==> config.mk <==
export PLATFORM = ihp-sg13g2
export DESIGN_NAME = qif_neuron_array
export DESIGN_NICKNAME = d
export VERILOG_FILES = /design/src/rtl/qif_pkg.sv /design/src/rtl/qif_neuron_array_update.sv /design/src/rtl/qif_neuron_array.sv
export SDC_FILE = /design/constraint.sdc
export NUM_CORES = 1
export LEC_CHECK = 0
export BUFFER_PORTS_ARGS = -buffer_cell sg13g2_buf_2
export CORE_MARGIN = 20
export CORE_UTILIZATION = 62
export CTS_CLUSTER_SIZE = 5
export DETAILED_ROUTE_END_ITERATION = 10
export HOLD_SLACK_MARGIN = 0.12
export PLACE_DENSITY = 0.85
export SLEW_MARGIN = 20
export SYNTH_ARGS = -nofsm -noshare
export SYNTH_HDL_FRONTEND = slang
export SYNTH_SLANG_ARGS = --single-unit
==> constraint.sdc <==
create_clock -name clk -period 9.25 [get_ports clk]
set_input_delay 0.925 -clock clk [delete_from_list [all_inputs] [get_ports clk]]
set_output_delay 0.925 -clock clk [all_outputs]
set_load 0.005 [all_outputs]
==> src/rtl/qif_pkg.sv <==
`default_nettype none
// ============================================================================
//  Module   : qif_pkg
//  Brief    : Shared types, default parameters and saturation helper for the
//             time-multiplexed QIF neuron array.
//  Revision : 1.0 - initial release
// ============================================================================
package qif_pkg;

  // Default parameter values for the neuron array
  localparam int QIF_WIDTH_DEF     = 8;
  localparam int QIF_N_NEURONS_DEF = 16;
  localparam int QIF_V_RESET_DEF   = -20;
  localparam int QIF_V_PEAK_DEF    = 50;
  localparam int QIF_SQ_SHIFT_DEF  = 6;
  localparam int QIF_I_SHIFT_DEF   = 2;
  localparam int QIF_REFRAC_DEF    = 2;

  // Sweep controller states
  typedef enum logic [1:0] {
    ST_IDLE  = 2'd0,
    ST_READ  = 2'd1,
    ST_DRAIN = 2'd2
  } qif_state_e;

  // Clamp a wide signed value into the signed range of a w-bit word.
  // The result is returned sign-extended; callers keep the low w bits.
  function automatic logic signed [63:0] sat_signed(input logic signed [63:0] x,
                                                   input int w);
    logic signed [63:0] hi;
    logic signed [63:0] lo;
    hi = (64'sd1 <<< (w - 1)) - 64'sd1;
    lo = -(64'sd1 <<< (w - 1));
    if (x > hi) return hi;
    if (x < lo) return lo;
    return x;
  endfunction

endpackage
`default_nettype wire

==> src/rtl/qif_neuron_array_update.sv <==
`default_nettype none
// ============================================================================
//  Module   : qif_update
//  Brief    : Combinational QIF datapath: V + (V*V >>> SQ_SHIFT) +
//             (I >>> I_SHIFT) in 2*WIDTH+2 bits, saturated to WIDTH bits,
//             followed by the signed threshold compare against V_PEAK.
//  Revision : 1.0 - initial release
// ============================================================================
module qif_update
  import qif_pkg::*;
#(
  parameter int WIDTH    = QIF_WIDTH_DEF,
  parameter int SQ_SHIFT = QIF_SQ_SHIFT_DEF,
  parameter int I_SHIFT  = QIF_I_SHIFT_DEF,
  parameter int V_PEAK   = QIF_V_PEAK_DEF
) (
  input  logic signed [WIDTH-1:0] v_i,
  input  logic signed [WIDTH-1:0] syn_i,
  output logic signed [WIDTH-1:0] vs_o,
  output logic                    spike_o
);

  // Wide enough that the sum of all three terms can never wrap
  localparam int SW = 2 * WIDTH + 2;
  localparam logic signed [WIDTH-1:0] C_V_PEAK = WIDTH'(V_PEAK);

  logic signed [SW-1:0] w_v_ext;
  logic signed [SW-1:0] w_i_ext;
  logic signed [SW-1:0] w_sq;
  logic signed [SW-1:0] w_sum;
  logic signed [63:0]   w_sat;
  logic                 unused_sat_hi;

  assign w_v_ext = {{(SW - WIDTH){v_i[WIDTH-1]}}, v_i};
  assign w_i_ext = {{(SW - WIDTH){syn_i[WIDTH-1]}}, syn_i};

  // Square is non-negative; both shifts are arithmetic (floor)
  assign w_sq  = w_v_ext * w_v_ext;
  assign w_sum = w_v_ext + (w_sq >>> SQ_SHIFT) + (w_i_ext >>> I_SHIFT);

  assign w_sat         = sat_signed({{(64 - SW){w_sum[SW-1]}}, w_sum}, WIDTH);
  assign vs_o          = w_sat[WIDTH-1:0];
  assign unused_sat_hi = ^w_sat[63:WIDTH];

  assign spike_o = (vs_o >= C_V_PEAK);

endmodule
`default_nettype wire

==> src/rtl/qif_neuron_array.sv <==
`default_nettype none
// ============================================================================
//  Module   : qif_neuron_array
//  Brief    : Time-multiplexed array of N_NEURONS quadratic integrate-and-fire
//             neurons sharing one update datapath. Each step sweeps all
//             neurons: read synapse memory, update, spike detect, stream out.
//             Optional macro QIF_REFRACTORY_EN adds per-neuron refractory
//             counters (REFRAC steps of forced V_RESET after a spike).
//             rst_n is a synchronous, active-HIGH reset despite its name.
//  Revision : 1.0 - initial release
// ============================================================================
module qif_neuron_array
  import qif_pkg::*;
#(
  parameter int WIDTH     = QIF_WIDTH_DEF,
  parameter int N_NEURONS = QIF_N_NEURONS_DEF,
  parameter int V_RESET   = QIF_V_RESET_DEF,
  parameter int V_PEAK    = QIF_V_PEAK_DEF,
  parameter int SQ_SHIFT  = QIF_SQ_SHIFT_DEF,
  parameter int I_SHIFT   = QIF_I_SHIFT_DEF,
  parameter int REFRAC    = QIF_REFRAC_DEF
) (
  input  logic                           clk,
  input  logic                           rst_n,
  input  logic                           step,
  output logic                           syn_rd,
  output logic [$clog2(N_NEURONS)-1:0]   syn_addr,
  input  logic signed [WIDTH-1:0]        syn_data,
  output logic                           busy,
  output logic                           done,
  output logic                           out_valid,
  output logic [$clog2(N_NEURONS)-1:0]   out_idx,
  output logic signed [WIDTH-1:0]        v_out,
  output logic                           spike
);

  localparam int AW = $clog2(N_NEURONS);
  localparam logic signed [WIDTH-1:0] C_V_RESET = WIDTH'(V_RESET);
  localparam logic [AW-1:0]           C_LAST    = AW'(N_NEURONS - 1);

  // Controller
  qif_state_e        state_q, state_d;
  logic [AW-1:0]     addr_q, addr_d;
  logic              done_q, done_d;

  // Stage 1: a read is outstanding, syn_data arrives this cycle
  logic              pend_valid_q;
  logic [AW-1:0]     pend_idx_q;

  // Stage 2: registered result
  logic              out_valid_q;
  logic [AW-1:0]     out_idx_q;
  logic signed [WIDTH-1:0] v_out_q, v_out_d;
  logic              spike_q, spike_d;

  // Per-neuron membrane state and its write-back value
  logic signed [WIDTH-1:0] v_q [N_NEURONS];
  logic signed [WIDTH-1:0] v_wb_d;

  logic signed [WIDTH-1:0] w_v_cur;
  logic signed [WIDTH-1:0] w_vs;
  logic                    w_spk;
  logic                    w_refrac;

  assign w_v_cur = v_q[pend_idx_q];

  qif_update #(
    .WIDTH    (WIDTH),
    .SQ_SHIFT (SQ_SHIFT),
    .I_SHIFT  (I_SHIFT),
    .V_PEAK   (V_PEAK)
  ) u_update (
    .v_i     (w_v_cur),
    .syn_i   (syn_data),
    .vs_o    (w_vs),
    .spike_o (w_spk)
  );

  // Next-state logic: walk the addresses, then wait for the last result
  always_comb begin
    state_d = state_q;
    addr_d  = addr_q;
    done_d  = 1'b0;
    case (state_q)
      ST_IDLE: begin
        if (step) begin
          state_d = ST_READ;
          addr_d  = '0;
        end
      end
      ST_READ: begin
        if (addr_q == C_LAST) state_d = ST_DRAIN;
        else                  addr_d  = addr_q + AW'(1);
      end
      ST_DRAIN: begin
        // Last read has been consumed once no read is outstanding
        if (!pend_valid_q) begin
          state_d = ST_IDLE;
          done_d  = 1'b1;
        end
      end
      default: state_d = ST_IDLE;
    endcase
  end

  // Controller registers
  always_ff @(posedge clk) begin
    if (rst_n) begin
      state_q <= ST_IDLE;
      addr_q  <= '0;
      done_q  <= 1'b0;
    end else begin
      state_q <= state_d;
      addr_q  <= addr_d;
      done_q  <= done_d;
    end
  end

  // Result selection: refractory override, spike reset, or plain update
  always_comb begin
    v_out_d = v_out_q;
    spike_d = 1'b0;
    v_wb_d  = w_v_cur;
    if (pend_valid_q) begin
      if (w_refrac) begin
        v_out_d = C_V_RESET;
        v_wb_d  = C_V_RESET;
      end else begin
        v_out_d = w_vs;
        spike_d = w_spk;
        v_wb_d  = w_spk ? C_V_RESET : w_vs;
      end
    end
  end

  // Pipeline registers; outputs hold between results, spike is qualified
  always_ff @(posedge clk) begin
    if (rst_n) begin
      pend_valid_q <= 1'b0;
      pend_idx_q   <= '0;
      out_valid_q  <= 1'b0;
      out_idx_q    <= '0;
      v_out_q      <= C_V_RESET;
      spike_q      <= 1'b0;
    end else begin
      pend_valid_q <= syn_rd;
      pend_idx_q   <= addr_q;
      out_valid_q  <= pend_valid_q;
      if (pend_valid_q) out_idx_q <= pend_idx_q;
      v_out_q      <= v_out_d;
      spike_q      <= spike_d;
    end
  end

  // Membrane write-back in the same cycle the result is registered
  always_ff @(posedge clk) begin
    if (rst_n) begin
      for (int i = 0; i < N_NEURONS; i++) v_q[i] <= C_V_RESET;
    end else if (pend_valid_q) begin
      v_q[pend_idx_q] <= v_wb_d;
    end
  end

`ifdef QIF_REFRACTORY_EN
  localparam int RW = $clog2(REFRAC + 1);
  localparam logic [RW-1:0] C_REFRAC = RW'(REFRAC);

  logic [RW-1:0] r_q [N_NEURONS];

  assign w_refrac = (r_q[pend_idx_q] != '0);

  // Refractory counters: load on spike, count down while non-zero
  always_ff @(posedge clk) begin
    if (rst_n) begin
      for (int i = 0; i < N_NEURONS; i++) r_q[i] <= '0;
    end else if (pend_valid_q) begin
      if (w_refrac)   r_q[pend_idx_q] <= r_q[pend_idx_q] - RW'(1);
      else if (w_spk) r_q[pend_idx_q] <= C_REFRAC;
    end
  end
`else
  logic unused_refrac;
  assign w_refrac      = 1'b0;
  assign unused_refrac = (REFRAC > 0);
`endif

  assign syn_rd    = (state_q == ST_READ);
  assign syn_addr  = addr_q;
  assign busy      = (state_q != ST_IDLE);
  assign done      = done_q;
  assign out_valid = out_valid_q;
  assign out_idx   = out_idx_q;
  assign v_out     = v_out_q;
  assign spike     = spike_q;

endmodule
`default_nettype wire

==> impl_metrics.ini, run 1 <==
[synthesis]
synth_cell_types = 38
synth_compound_area_share_pct = 15.4
yosysSeqAreaShare_pct = 34.9
synthMuxAreaShare_pct = 8.26
syn_inst = 1459
syn_area_um2 = 21600
synth_seq_cells = 154
synthXorXnorAreaFrac_pct = 3.96
synth_comb_area_leader = simple AND/OR/NAND/NOR gates
synth_simple_gate_area_share_pct = 28.3
yosys_warnings = 1
synth.avg_cell_area_um2 = 14.8

[cts]
cts-resized-gates = 0
numCtsBuffers = 49
cts.sinks = 154
cts.htree.levels = 5
cts-root-buf = buf_8
clock_latency_ns = 0.38
clk_pin_slew_worst_paths_ns = 0.02
cts_tree = done
ctsHoldBuffers = 0
cts_buffer_depth = 3
cts_setup_buffers = 0

[sta]
hold_ws_ns = 0.315
worst_slew_pin_slew_ns = 0.602
fin_crit_ns = 6.63
setup_viol = 0
setup_tns_ns = 0
layout_setup_ws_ns = 2.62
maxSlewViolCount = 0
fin_skew_ns = 0.0278
relSlewSlack_pct = 76.0
rsz0062_at_grt = false
finalCritPeriodShare_pct = 71.7
drv_fanout = 1
fmax_mhz = 151
hold_viol = 0

[layout]
num-nets-final = 1662
n_antenna_cell = 0
area_growth_pct = 9.51
fillerInstances = 1543
layout_commonest_cell = nand3_1
multi_input_area_um2 = 12100
final_cell_mix = nand3_1, dfrbpq_1, tiehi, buf_1, a21oi_1
drive_gt1_share_pct = 5.44
fin_util_pct = 70.0
final-seq-area_um2 = 7540

[placed_design]
hpwl_mm = 34.6
place.gp.congestion = 0.505
portBuffers = 29
pre_cts_ws_ns = 2.77

[critical_path]
worstRegToRegCells = 25
startpoint_type = flip-flop
critPathBufInv = 5
slowest_delay_ns = 0.40
cp.arrival_ns = 6.87
cp_common_cell = buf_1
critPathRequiredTime_ns = 9.49
crit_fanout = 8
cp_slowest_cell = buf_1
crit_cells = 25
end_kind = flip-flop
critical-path-top-delay-family = compound AO/OA/AOI/OAI gates
critPathKind = flip-flop to flip-flop

[floorplan]
die_y_um = 227
die_area_um2 = 51400
chipWidth_um = 227
start_util_pct = 64.0
rows = 48
coreArea_um2 = 33800
io_pins = 32
tap_cells = 0

[detailed_routing]
drc = 0
wl_mm = 46.7
wl_metal4_mm = 4.44
drt_iter0_drc = 870
metal2_length_mm = 23.2
vias = 11808
top_layer = Metal5
wl_per_cell_um = 28.2
detail-route-antenna-nets = 0
vias_per_cell = 7.13
first_pass_iters = 5
wl_metal3_mm = 18.9

[run_status]
violations = max-fanout violations
status = complete, but fails checks

[run]
maxCapViolations = 0

[global_routing]
grt_pass1_wl_mm = 73.7
grt_usage_pct = 11.9
grt_pass1_vias = 11282
grt_max_degree = 17
grt.overflow.total = 0
antenna_found_initial = 0

[min_path]
holdPathStages = 1
hp-class = flip-flop to flip-flop

[power]
powerDensity_nw_per_um2 = 149
p_leak_nw = 775
ir_worst_vdd_uv = 4390
finalPower_mw = 3.53
==> metrics by stage <==
step | cells | cell area (um^2)
3_5_place_dp | 1600 | 22100
5_1_grt | 1655 | 23700
3_3_place_gp | 1600 | 22100
2_1_floorplan | 1612 | 22700
4_1_cts | 1655 | 23700
6_report | 1655 | 23700
==> flip-flops by register name, summed over array words and instances (netlist names) <==
signal / flops
spike: 1
out_idx: 4
syn_addr: 4
pend_idx_q: 4
v_out: 8
pend_valid_q: 1
out_valid: 1
v_q: 128
state_q: 2
done: 1
==> power breakdown <==
group	switching (mW)	total [mW]	internal, mW
logic	1.36	1.90	0.544
registers	0.00609	0.880	0.874
clock network	0.231	0.746	0.514
==> cell type report <==
type	count	share of cell area, %
Tie cell	154	4.72
Clock buffer	49	6.35
Clock inverter	6	0.138
Sequential cell	154	31.9
Multi-Input combinational cell	1104	51.1
Inverter	22	0.506
Timing Repair Buffer	166	5.31
==> Yosys cell counts <==
cell type  instances  area [um^2]
nand3_1          194         1760
dfrbpq_1         154         7540
a21oi_1          117         1060
nand2_1          100          726
o21ai_1           97          880
buf_1             76          552
nor2_1            68          494
buf_2             65          590
nor3_1            65          590
nand3b_1          57          724
xnor2_1           47          682
a22oi_1           46          499
and2_1            45          408
a21o_1            44          559
mux4_1            34         1300
or2_1             30          272
mux2_1            27          490
buf_4             23          334
a221oi_1          22          319
inv_1             22          120
nand4_1           18          196
nand2b_1          13          118
and3_1            12          152
buf_8             12          283
nor4_1            12          131
xor2_1            12          174
nor2b_1           10         90.7
or3_1             10          127
and4_1             6         87.1
or4_1              6         87.1
nand2_2            3         32.7
nor2_2             3         32.7
buf_16             2         90.7
nor3_2             2         32.7
nor4_2             2         43.5
a21oi_2            1         14.5
and3_2             1         12.7
tiehi              1         7.26
==> path summary, 6_finish.rpt <==
check                start            end  slack (ns)
max          pend_idx_q[1]      v_q[7][4]        2.62
min            syn_addr[2]  pend_idx_q[2]        0.32
max reg2reg  pend_idx_q[1]      v_q[7][4]        2.62
min reg2reg    syn_addr[2]  pend_idx_q[2]        0.32
==> metal layers <==
metal	track usage, %	up-vias
Metal5	0	-
Metal4	0.889	17
Metal3	17.1	681
Metal2	31.4	5500
Metal1	-	5610
==> worst register-to-register path: cells and delay by family, from the launching register on <==
family                 cells  stage delay, ns
AO/OA/AOI/OAI              8            2.41
buffers and inverters      5            1.36
flip-flops                 1            0.29
multiplexers               1            0.36
AND/OR/NAND/NOR           11            2.07
==> cell families (layout without fill, tap and decap cells) <==
logic type / count (synthesis) / in the layout
DFF: 154 / 154
buffers and inverters: 200 / 243
AOI/OAI and AO/OA: 327 / 327
other: 1 / 154
xor gates and xnor gates: 59 / 59
muxes: 61 / 61
and+or+nand+nor: 657 / 657
Note: power is estimated with default switching activity, not from simulation.
==> run 2, diff against run 1 <==
--- a/config.mk
+++ b/config.mk
@@ -7,11 +7,11 @@
 export LEC_CHECK = 0
 export BUFFER_PORTS_ARGS = -buffer_cell sg13g2_buf_2
 export CORE_MARGIN = 20
-export CORE_UTILIZATION = 62
+export CORE_UTILIZATION = 58
 export CTS_CLUSTER_SIZE = 5
 export DETAILED_ROUTE_END_ITERATION = 10
 export HOLD_SLACK_MARGIN = 0.12
-export PLACE_DENSITY = 0.85
+export PLACE_DENSITY = 0.83
 export SLEW_MARGIN = 20
 export SYNTH_ARGS = -nofsm -noshare
 export SYNTH_HDL_FRONTEND = slang
==> constraint.sdc (replaced) <==
create_clock -name clk -period 6 [get_ports clk]
set_input_delay 0.6 -clock clk [delete_from_list [all_inputs] [get_ports clk]]
set_output_delay 0.6 -clock clk [all_outputs]
set_load 0.005 [all_outputs]
==> run 2 against run 1 <==
Compared with the run above: global-route usage shrank 0.81 points; wire length shrank 2.3%; the flow still finishes with violations (max-fanout violations); count of clock-buffer cells in the layout is the same; critical path depth grew 1; combinational power grew 62%; via count shrank 1.6%; clock skew shrank 0.015 ns; register-to-register slack lost 2.1 ns.
==> impl_metrics.ini, run 2 (same netlist as run 1, synthesis figures left out) <==
[global_routing]
grt_pass1_vias = 11126
grt_pass1_wl_mm = 73.0
grt.overflow.total = 0
antenna_found_initial = 0
grt_usage_pct = 11.1
grt_max_degree = 17

[cts]
cts-root-buf = buf_8
cts_buffer_depth = 3
cts.htree.levels = 5
cts.sinks = 154
clock_latency_ns = 0.37
cts_tree = done
numCtsBuffers = 49
clk_pin_slew_worst_paths_ns = 0.03

[critical_path]
cp.arrival_ns = 5.75
critPathKind = flip-flop to flip-flop
startpoint_type = flip-flop
crit_fanout = 8
critPathRequiredTime_ns = 6.24
worstRegToRegCells = 26
end_kind = flip-flop

[detailed_routing]
vias_per_cell = 6.94
wl_metal4_mm = 3.82
metal2_length_mm = 22.6
vias = 11617
detail-route-antenna-nets = 0
wl_per_cell_um = 27.2
wl_mm = 45.6
drc = 0
drt_iter0_drc = 941
wl_metal3_mm = 19.2
first_pass_iters = 5

[floorplan]
die_area_um2 = 54300
rows = 50
chipWidth_um = 233
tap_cells = 0
io_pins = 32
start_util_pct = 59.4
die_y_um = 233
coreArea_um2 = 36400

[sta]
finalCritPeriodShare_pct = 91.8
fmax_mhz = 181
setup_tns_ns = 0
drv_fanout = 1
fin_crit_ns = 5.51
rsz0062_at_grt = false
relSlewSlack_pct = 71.9
setup_viol = 0
worst_slew_pin_slew_ns = 0.705
layout_setup_ws_ns = 0.490
maxSlewViolCount = 0
hold_viol = 0
fin_skew_ns = 0.0126

[layout]
num-nets-final = 1681
multi_input_area_um2 = 12100
fillerInstances = 1742
area_growth_pct = 10.4
final_cell_mix = nand3_1, dfrbpq_1, tiehi, buf_1, a21oi_1
largest_reg_flops = 128
regMostFlops = v_q
layout_commonest_cell = nand3_1
drive_gt1_share_pct = 6.09
n_antenna_cell = 0
final-seq-area_um2 = 7540

[power]
p_leak_nw = 932
ir_worst_vdd_uv = 11000
powerDensity_nw_per_um2 = 233

[placed_design]
hpwl_mm = 35.3
portBuffers = 29
pre_cts_ws_ns = 0.433
place.gp.congestion = 0.518

[run]
maxCapViolations = 0

[run_status]
status = complete, but fails checks
violations = max-fanout violations

[min_path]
hp-class = flip-flop to flip-flop
holdPathStages = 2
run 2: routing by layer:
metal   track usage (%)  share of wire, %
Metal2             28.5                49
Metal3             16.5                42
Metal4            0.923               8.4
Metal5                0             0.072
run 2: worst max-delay path: stages, from the launching register on:
cell and delay, ns:
dfrbpq_1 0.32, and2_1 0.23, buf_1 0.17, buf_1 0.17, a22oi_1 0.21, and2_1 0.22, a221oi_1 0.28, xnor2_1 0.17
and3_1 0.17, o21ai_1 0.27, a221oi_1 0.18, or4_1 0.33, a221oi_1 0.32, or3_1 0.21, nand3_1 0.19, and3_1 0.15
o21ai_1 0.09, buf_2 0.14, nand3b_1 0.09, nand4_1 0.21, or4_1 0.30, a22oi_1 0.17, buf_1 0.23, buf_1 0.16
buf_1 0.18, nand3_1 0.13, nand3_1 0.07
run 2: cell type report:
type	count	share of cell area [%]
clock buffers	49	6.30
multi-input cells	1104	50.7
clock inverters	6	0.137
flip-flops and latches	154	31.6
inverters	22	0.502
repair buffers	185	6.07
tie cells	154	4.68
run 2: worst paths after layout:
path                                     from  slack, ns          to
worst max register to register  pend_idx_q[3]       0.49   v_q[8][0]
worst min register to register     out_idx[2]       0.30  out_idx[2]
worst max-delay path            pend_idx_q[3]       0.49   v_q[8][0]
worst min-delay path               out_idx[2]       0.30  out_idx[2]
run 2: power by group:
group | switching [mW] | internal, mW | total [mW]
logic | 2.12 | 0.946 | 3.07
clock network | 0.348 | 0.793 | 1.14
registers | 0.00996 | 1.35 | 1.36
total | 2.48 | 3.09 | 5.57
run 2: timing repair:
action / 4_1_cts / 5_1_grt
hold buffers: 0 / 0
gates resized for setup: 0 / 1
setup buffers: 0 / 6
setup endpoints to repair: 0 / 81
run 2: through the flow:
step | total power, mW | hold slack, ns | util (%) | instance area (um^2) | cells
5_1_grt | 5.92 | 0.332 | 65.6 | 23900 | 1674
6_report | 5.57 | 0.302 | 65.6 | 23900 | 1674
4_1_cts | 5.46 | 0.308 | 65.5 | 23800 | 1668
3_5_place_dp | 4.29 | 0.299 | 61.2 | 22300 | 1613
3_3_place_gp | 4.21 | 0.294 | 61.2 | 22300 | 1613
2_1_floorplan | 3.88 | 0.291 | - | 22700 | 1612
==> run 3, diff against run 2 <==
--- a/config.mk
+++ b/config.mk
@@ -7,11 +7,12 @@
 export LEC_CHECK = 0
 export BUFFER_PORTS_ARGS = -buffer_cell sg13g2_buf_2
 export CORE_MARGIN = 20
-export CORE_UTILIZATION = 58
+export CORE_UTILIZATION = 62
+export CTS_BUF_LIST = sg13g2_buf_4 sg13g2_buf_8
 export CTS_CLUSTER_SIZE = 5
 export DETAILED_ROUTE_END_ITERATION = 10
 export HOLD_SLACK_MARGIN = 0.12
-export PLACE_DENSITY = 0.83
+export PLACE_DENSITY = 0.85
 export SLEW_MARGIN = 20
 export SYNTH_ARGS = -nofsm -noshare
 export SYNTH_HDL_FRONTEND = slang
==> constraint.sdc (replaced) <==
create_clock -name clk -period 7.1 [get_ports clk]
set_input_delay 0.71 -clock clk [delete_from_list [all_inputs] [get_ports clk]]
set_output_delay 0.71 -clock clk [all_outputs]
set_load 0.005 [all_outputs]
==> run 3 against run 2 <==
Compared with the run above: the flow still finishes with violations (max-fanout violations); clock skew decreased by 0.0051 ns; total power decreased by 20%; design area decreased by 2.2%; combinational power decreased by 19%.
==> impl_metrics.ini, run 3 (same netlist as run 1, synthesis figures left out) <==
[cts]
cts-root-buf = buf_8
cts.sinks = 154
clock_latency_ns = 0.30
clk_pin_slew_worst_paths_ns = 0.03
ctsHoldBuffers = 0
cts-resized-gates = 0
cts_buffer_depth = 3
numCtsBuffers = 49
cts_tree = done
cts_setup_buffers = 0
cts.htree.levels = 5

[detailed_routing]
wl_metal3_mm = 18.4
vias = 11631
wl_per_cell_um = 27.2
drc = 0
wl_metal4_mm = 3.87
vias_per_cell = 7.02
detail-route-antenna-nets = 0
wl_mm = 45.1
drt_iter0_drc = 963
metal2_length_mm = 22.8
first_pass_iters = 5

[layout]
fin_util_pct = 69.0
fin_area_um2 = 23300
drive_gt1_share_pct = 5.50
area_growth_pct = 7.94
final-seq-area_um2 = 7540
regMostFlops = v_q
multi_input_area_um2 = 12100
fillerInstances = 1596
n_antenna_cell = 0
final_cells = 1656
final_cell_mix = nand3_1, dfrbpq_1, tiehi, buf_1, a21oi_1
largest_reg_flops = 128
layout_commonest_cell = nand3_1
num-nets-final = 1663

[sta]
layout_setup_ws_ns = 0.607
fin_crit_ns = 6.49
fmax_mhz = 154
drv_fanout = 1
hold_ws_ns = 0.304
setup_viol = 0
relSlewSlack_pct = 75.4
rsz0062_at_grt = false
setup_tns_ns = 0
hold_viol = 0
worst_slew_pin_slew_ns = 0.616
finalCritPeriodShare_pct = 91.5
maxSlewViolCount = 0
fin_skew_ns = 0.00747

[placed_design]
placed_cell_area_um2 = 22100
portBuffers = 29
place.gp.congestion = 0.499
placed_cells = 1601
pre_cts_ws_ns = 0.824
hpwl_mm = 34.7

[critical_path]
critPathKind = flip-flop to flip-flop
rr_endpoint = v_q[7][4]
cp_slowest_cell = dfrbpq_1
rrSetupSlack_ns = 0.61
timing.rr.start = pend_idx_q[1]
slowest_delay_ns = 0.40
crit_fanout = 8
end_kind = flip-flop
cp.arrival_ns = 6.67
startpoint_type = flip-flop
worstRegToRegCells = 28
cp_common_cell = buf_1
critPathRequiredTime_ns = 7.28

[power]
p_leak_nw = 782
powerDensity_nw_per_um2 = 190
pwr-share-comb_pct = 56.5
clockPowerShare_pct = 17.6
p_switching_mw = 2.05
switching_share_pct = 46.4
ir_worst_vdd_uv = 4070
p_int_mw = 2.37
p_seq_share_pct = 25.9
finalPower_mw = 4.43

[floorplan]
start_util_pct = 64.0
rows = 48
tap_cells = 0
chipWidth_um = 227
die_area_um2 = 51400
die_y_um = 227
coreArea_um2 = 33800
io_pins = 32

[global_routing]
grt_max_degree = 17
grt_pass1_vias = 11143
grt_pass1_wl_mm = 72.1
antenna_found_initial = 0
grt_usage_pct = 11.6
grt.overflow.total = 0

[min_path]
holdPathStages = 2
hold_end = out_idx[3]
hold_path_startpoint = out_idx[3]
hp-class = flip-flop to flip-flop

[run]
maxCapViolations = 0

[run_status]
violations = max-fanout violations
status = complete, but fails checks
## run 3: changes by cell type in the layout (fill, tap and decap cells not counted), sizes merged
cell	change
buf	-18
## run 3: cell type report
cell class | count | share of cell area (%)
multi-input combinational | 1104 | 51.8
sequential | 154 | 32.3
timing repair buffer | 167 | 5.43
clock buffer | 49 | 4.95
tie | 154 | 4.79
inverter | 22 | 0.513
clock inverter | 6 | 0.140
## run 3: worst max-delay path: cells and delay by family (launching register included)
family | cells | cell delay, ns
xor+xnor | 2 | 0.33
flops | 1 | 0.40
compound gates | 6 | 1.17
mux | 2 | 0.48
buf+inv | 8 | 1.97
simple gates | 10 | 2.01
## run 3: worst max-delay path by stage
stage	cells after the start	slack, ns	endpoint	startpoint
6_report	28	0.61	v_q[7][4]	pend_idx_q[1]
5_1_grt	27	0.15	v_q[7][4]	pend_idx_q[1]
4_1_cts	27	0.77	v_q[7][4]	pend_idx_q[1]
3_5_place_dp	27	0.82	v_q[7][4]	pend_idx_q[1]
3_3_place_gp	27	1.08	v_q[7][4]	pend_idx_q[1]
2_1_floorplan	34	3.08	v_q[0][5]	pend_idx_q[1]
## run 3: power by group through the flow
| stage | Clock [mW] | Combinational, mW | Sequential, mW |
|---|---|---|---|
| floorplan | 0 | 2.12 | 1.15 |
| global placement | 0 | 2.33 | 1.16 |
| CTS | 0.779 | 2.42 | 1.15 |
| finish | 0.778 | 2.50 | 1.15 |
| detailed placement | 0 | 2.40 | 1.16 |
| global route | 0.823 | 2.72 | 1.15 |
## run 3: routing by layer
metal   GRT usage, %  vias up  part of all wire, %
Metal1             -     5614                    -
Metal2          30.5     5352                   51
Metal3          16.8      654                   41
Metal4         0.675       11                  8.6
Metal5             0        -                 0.13
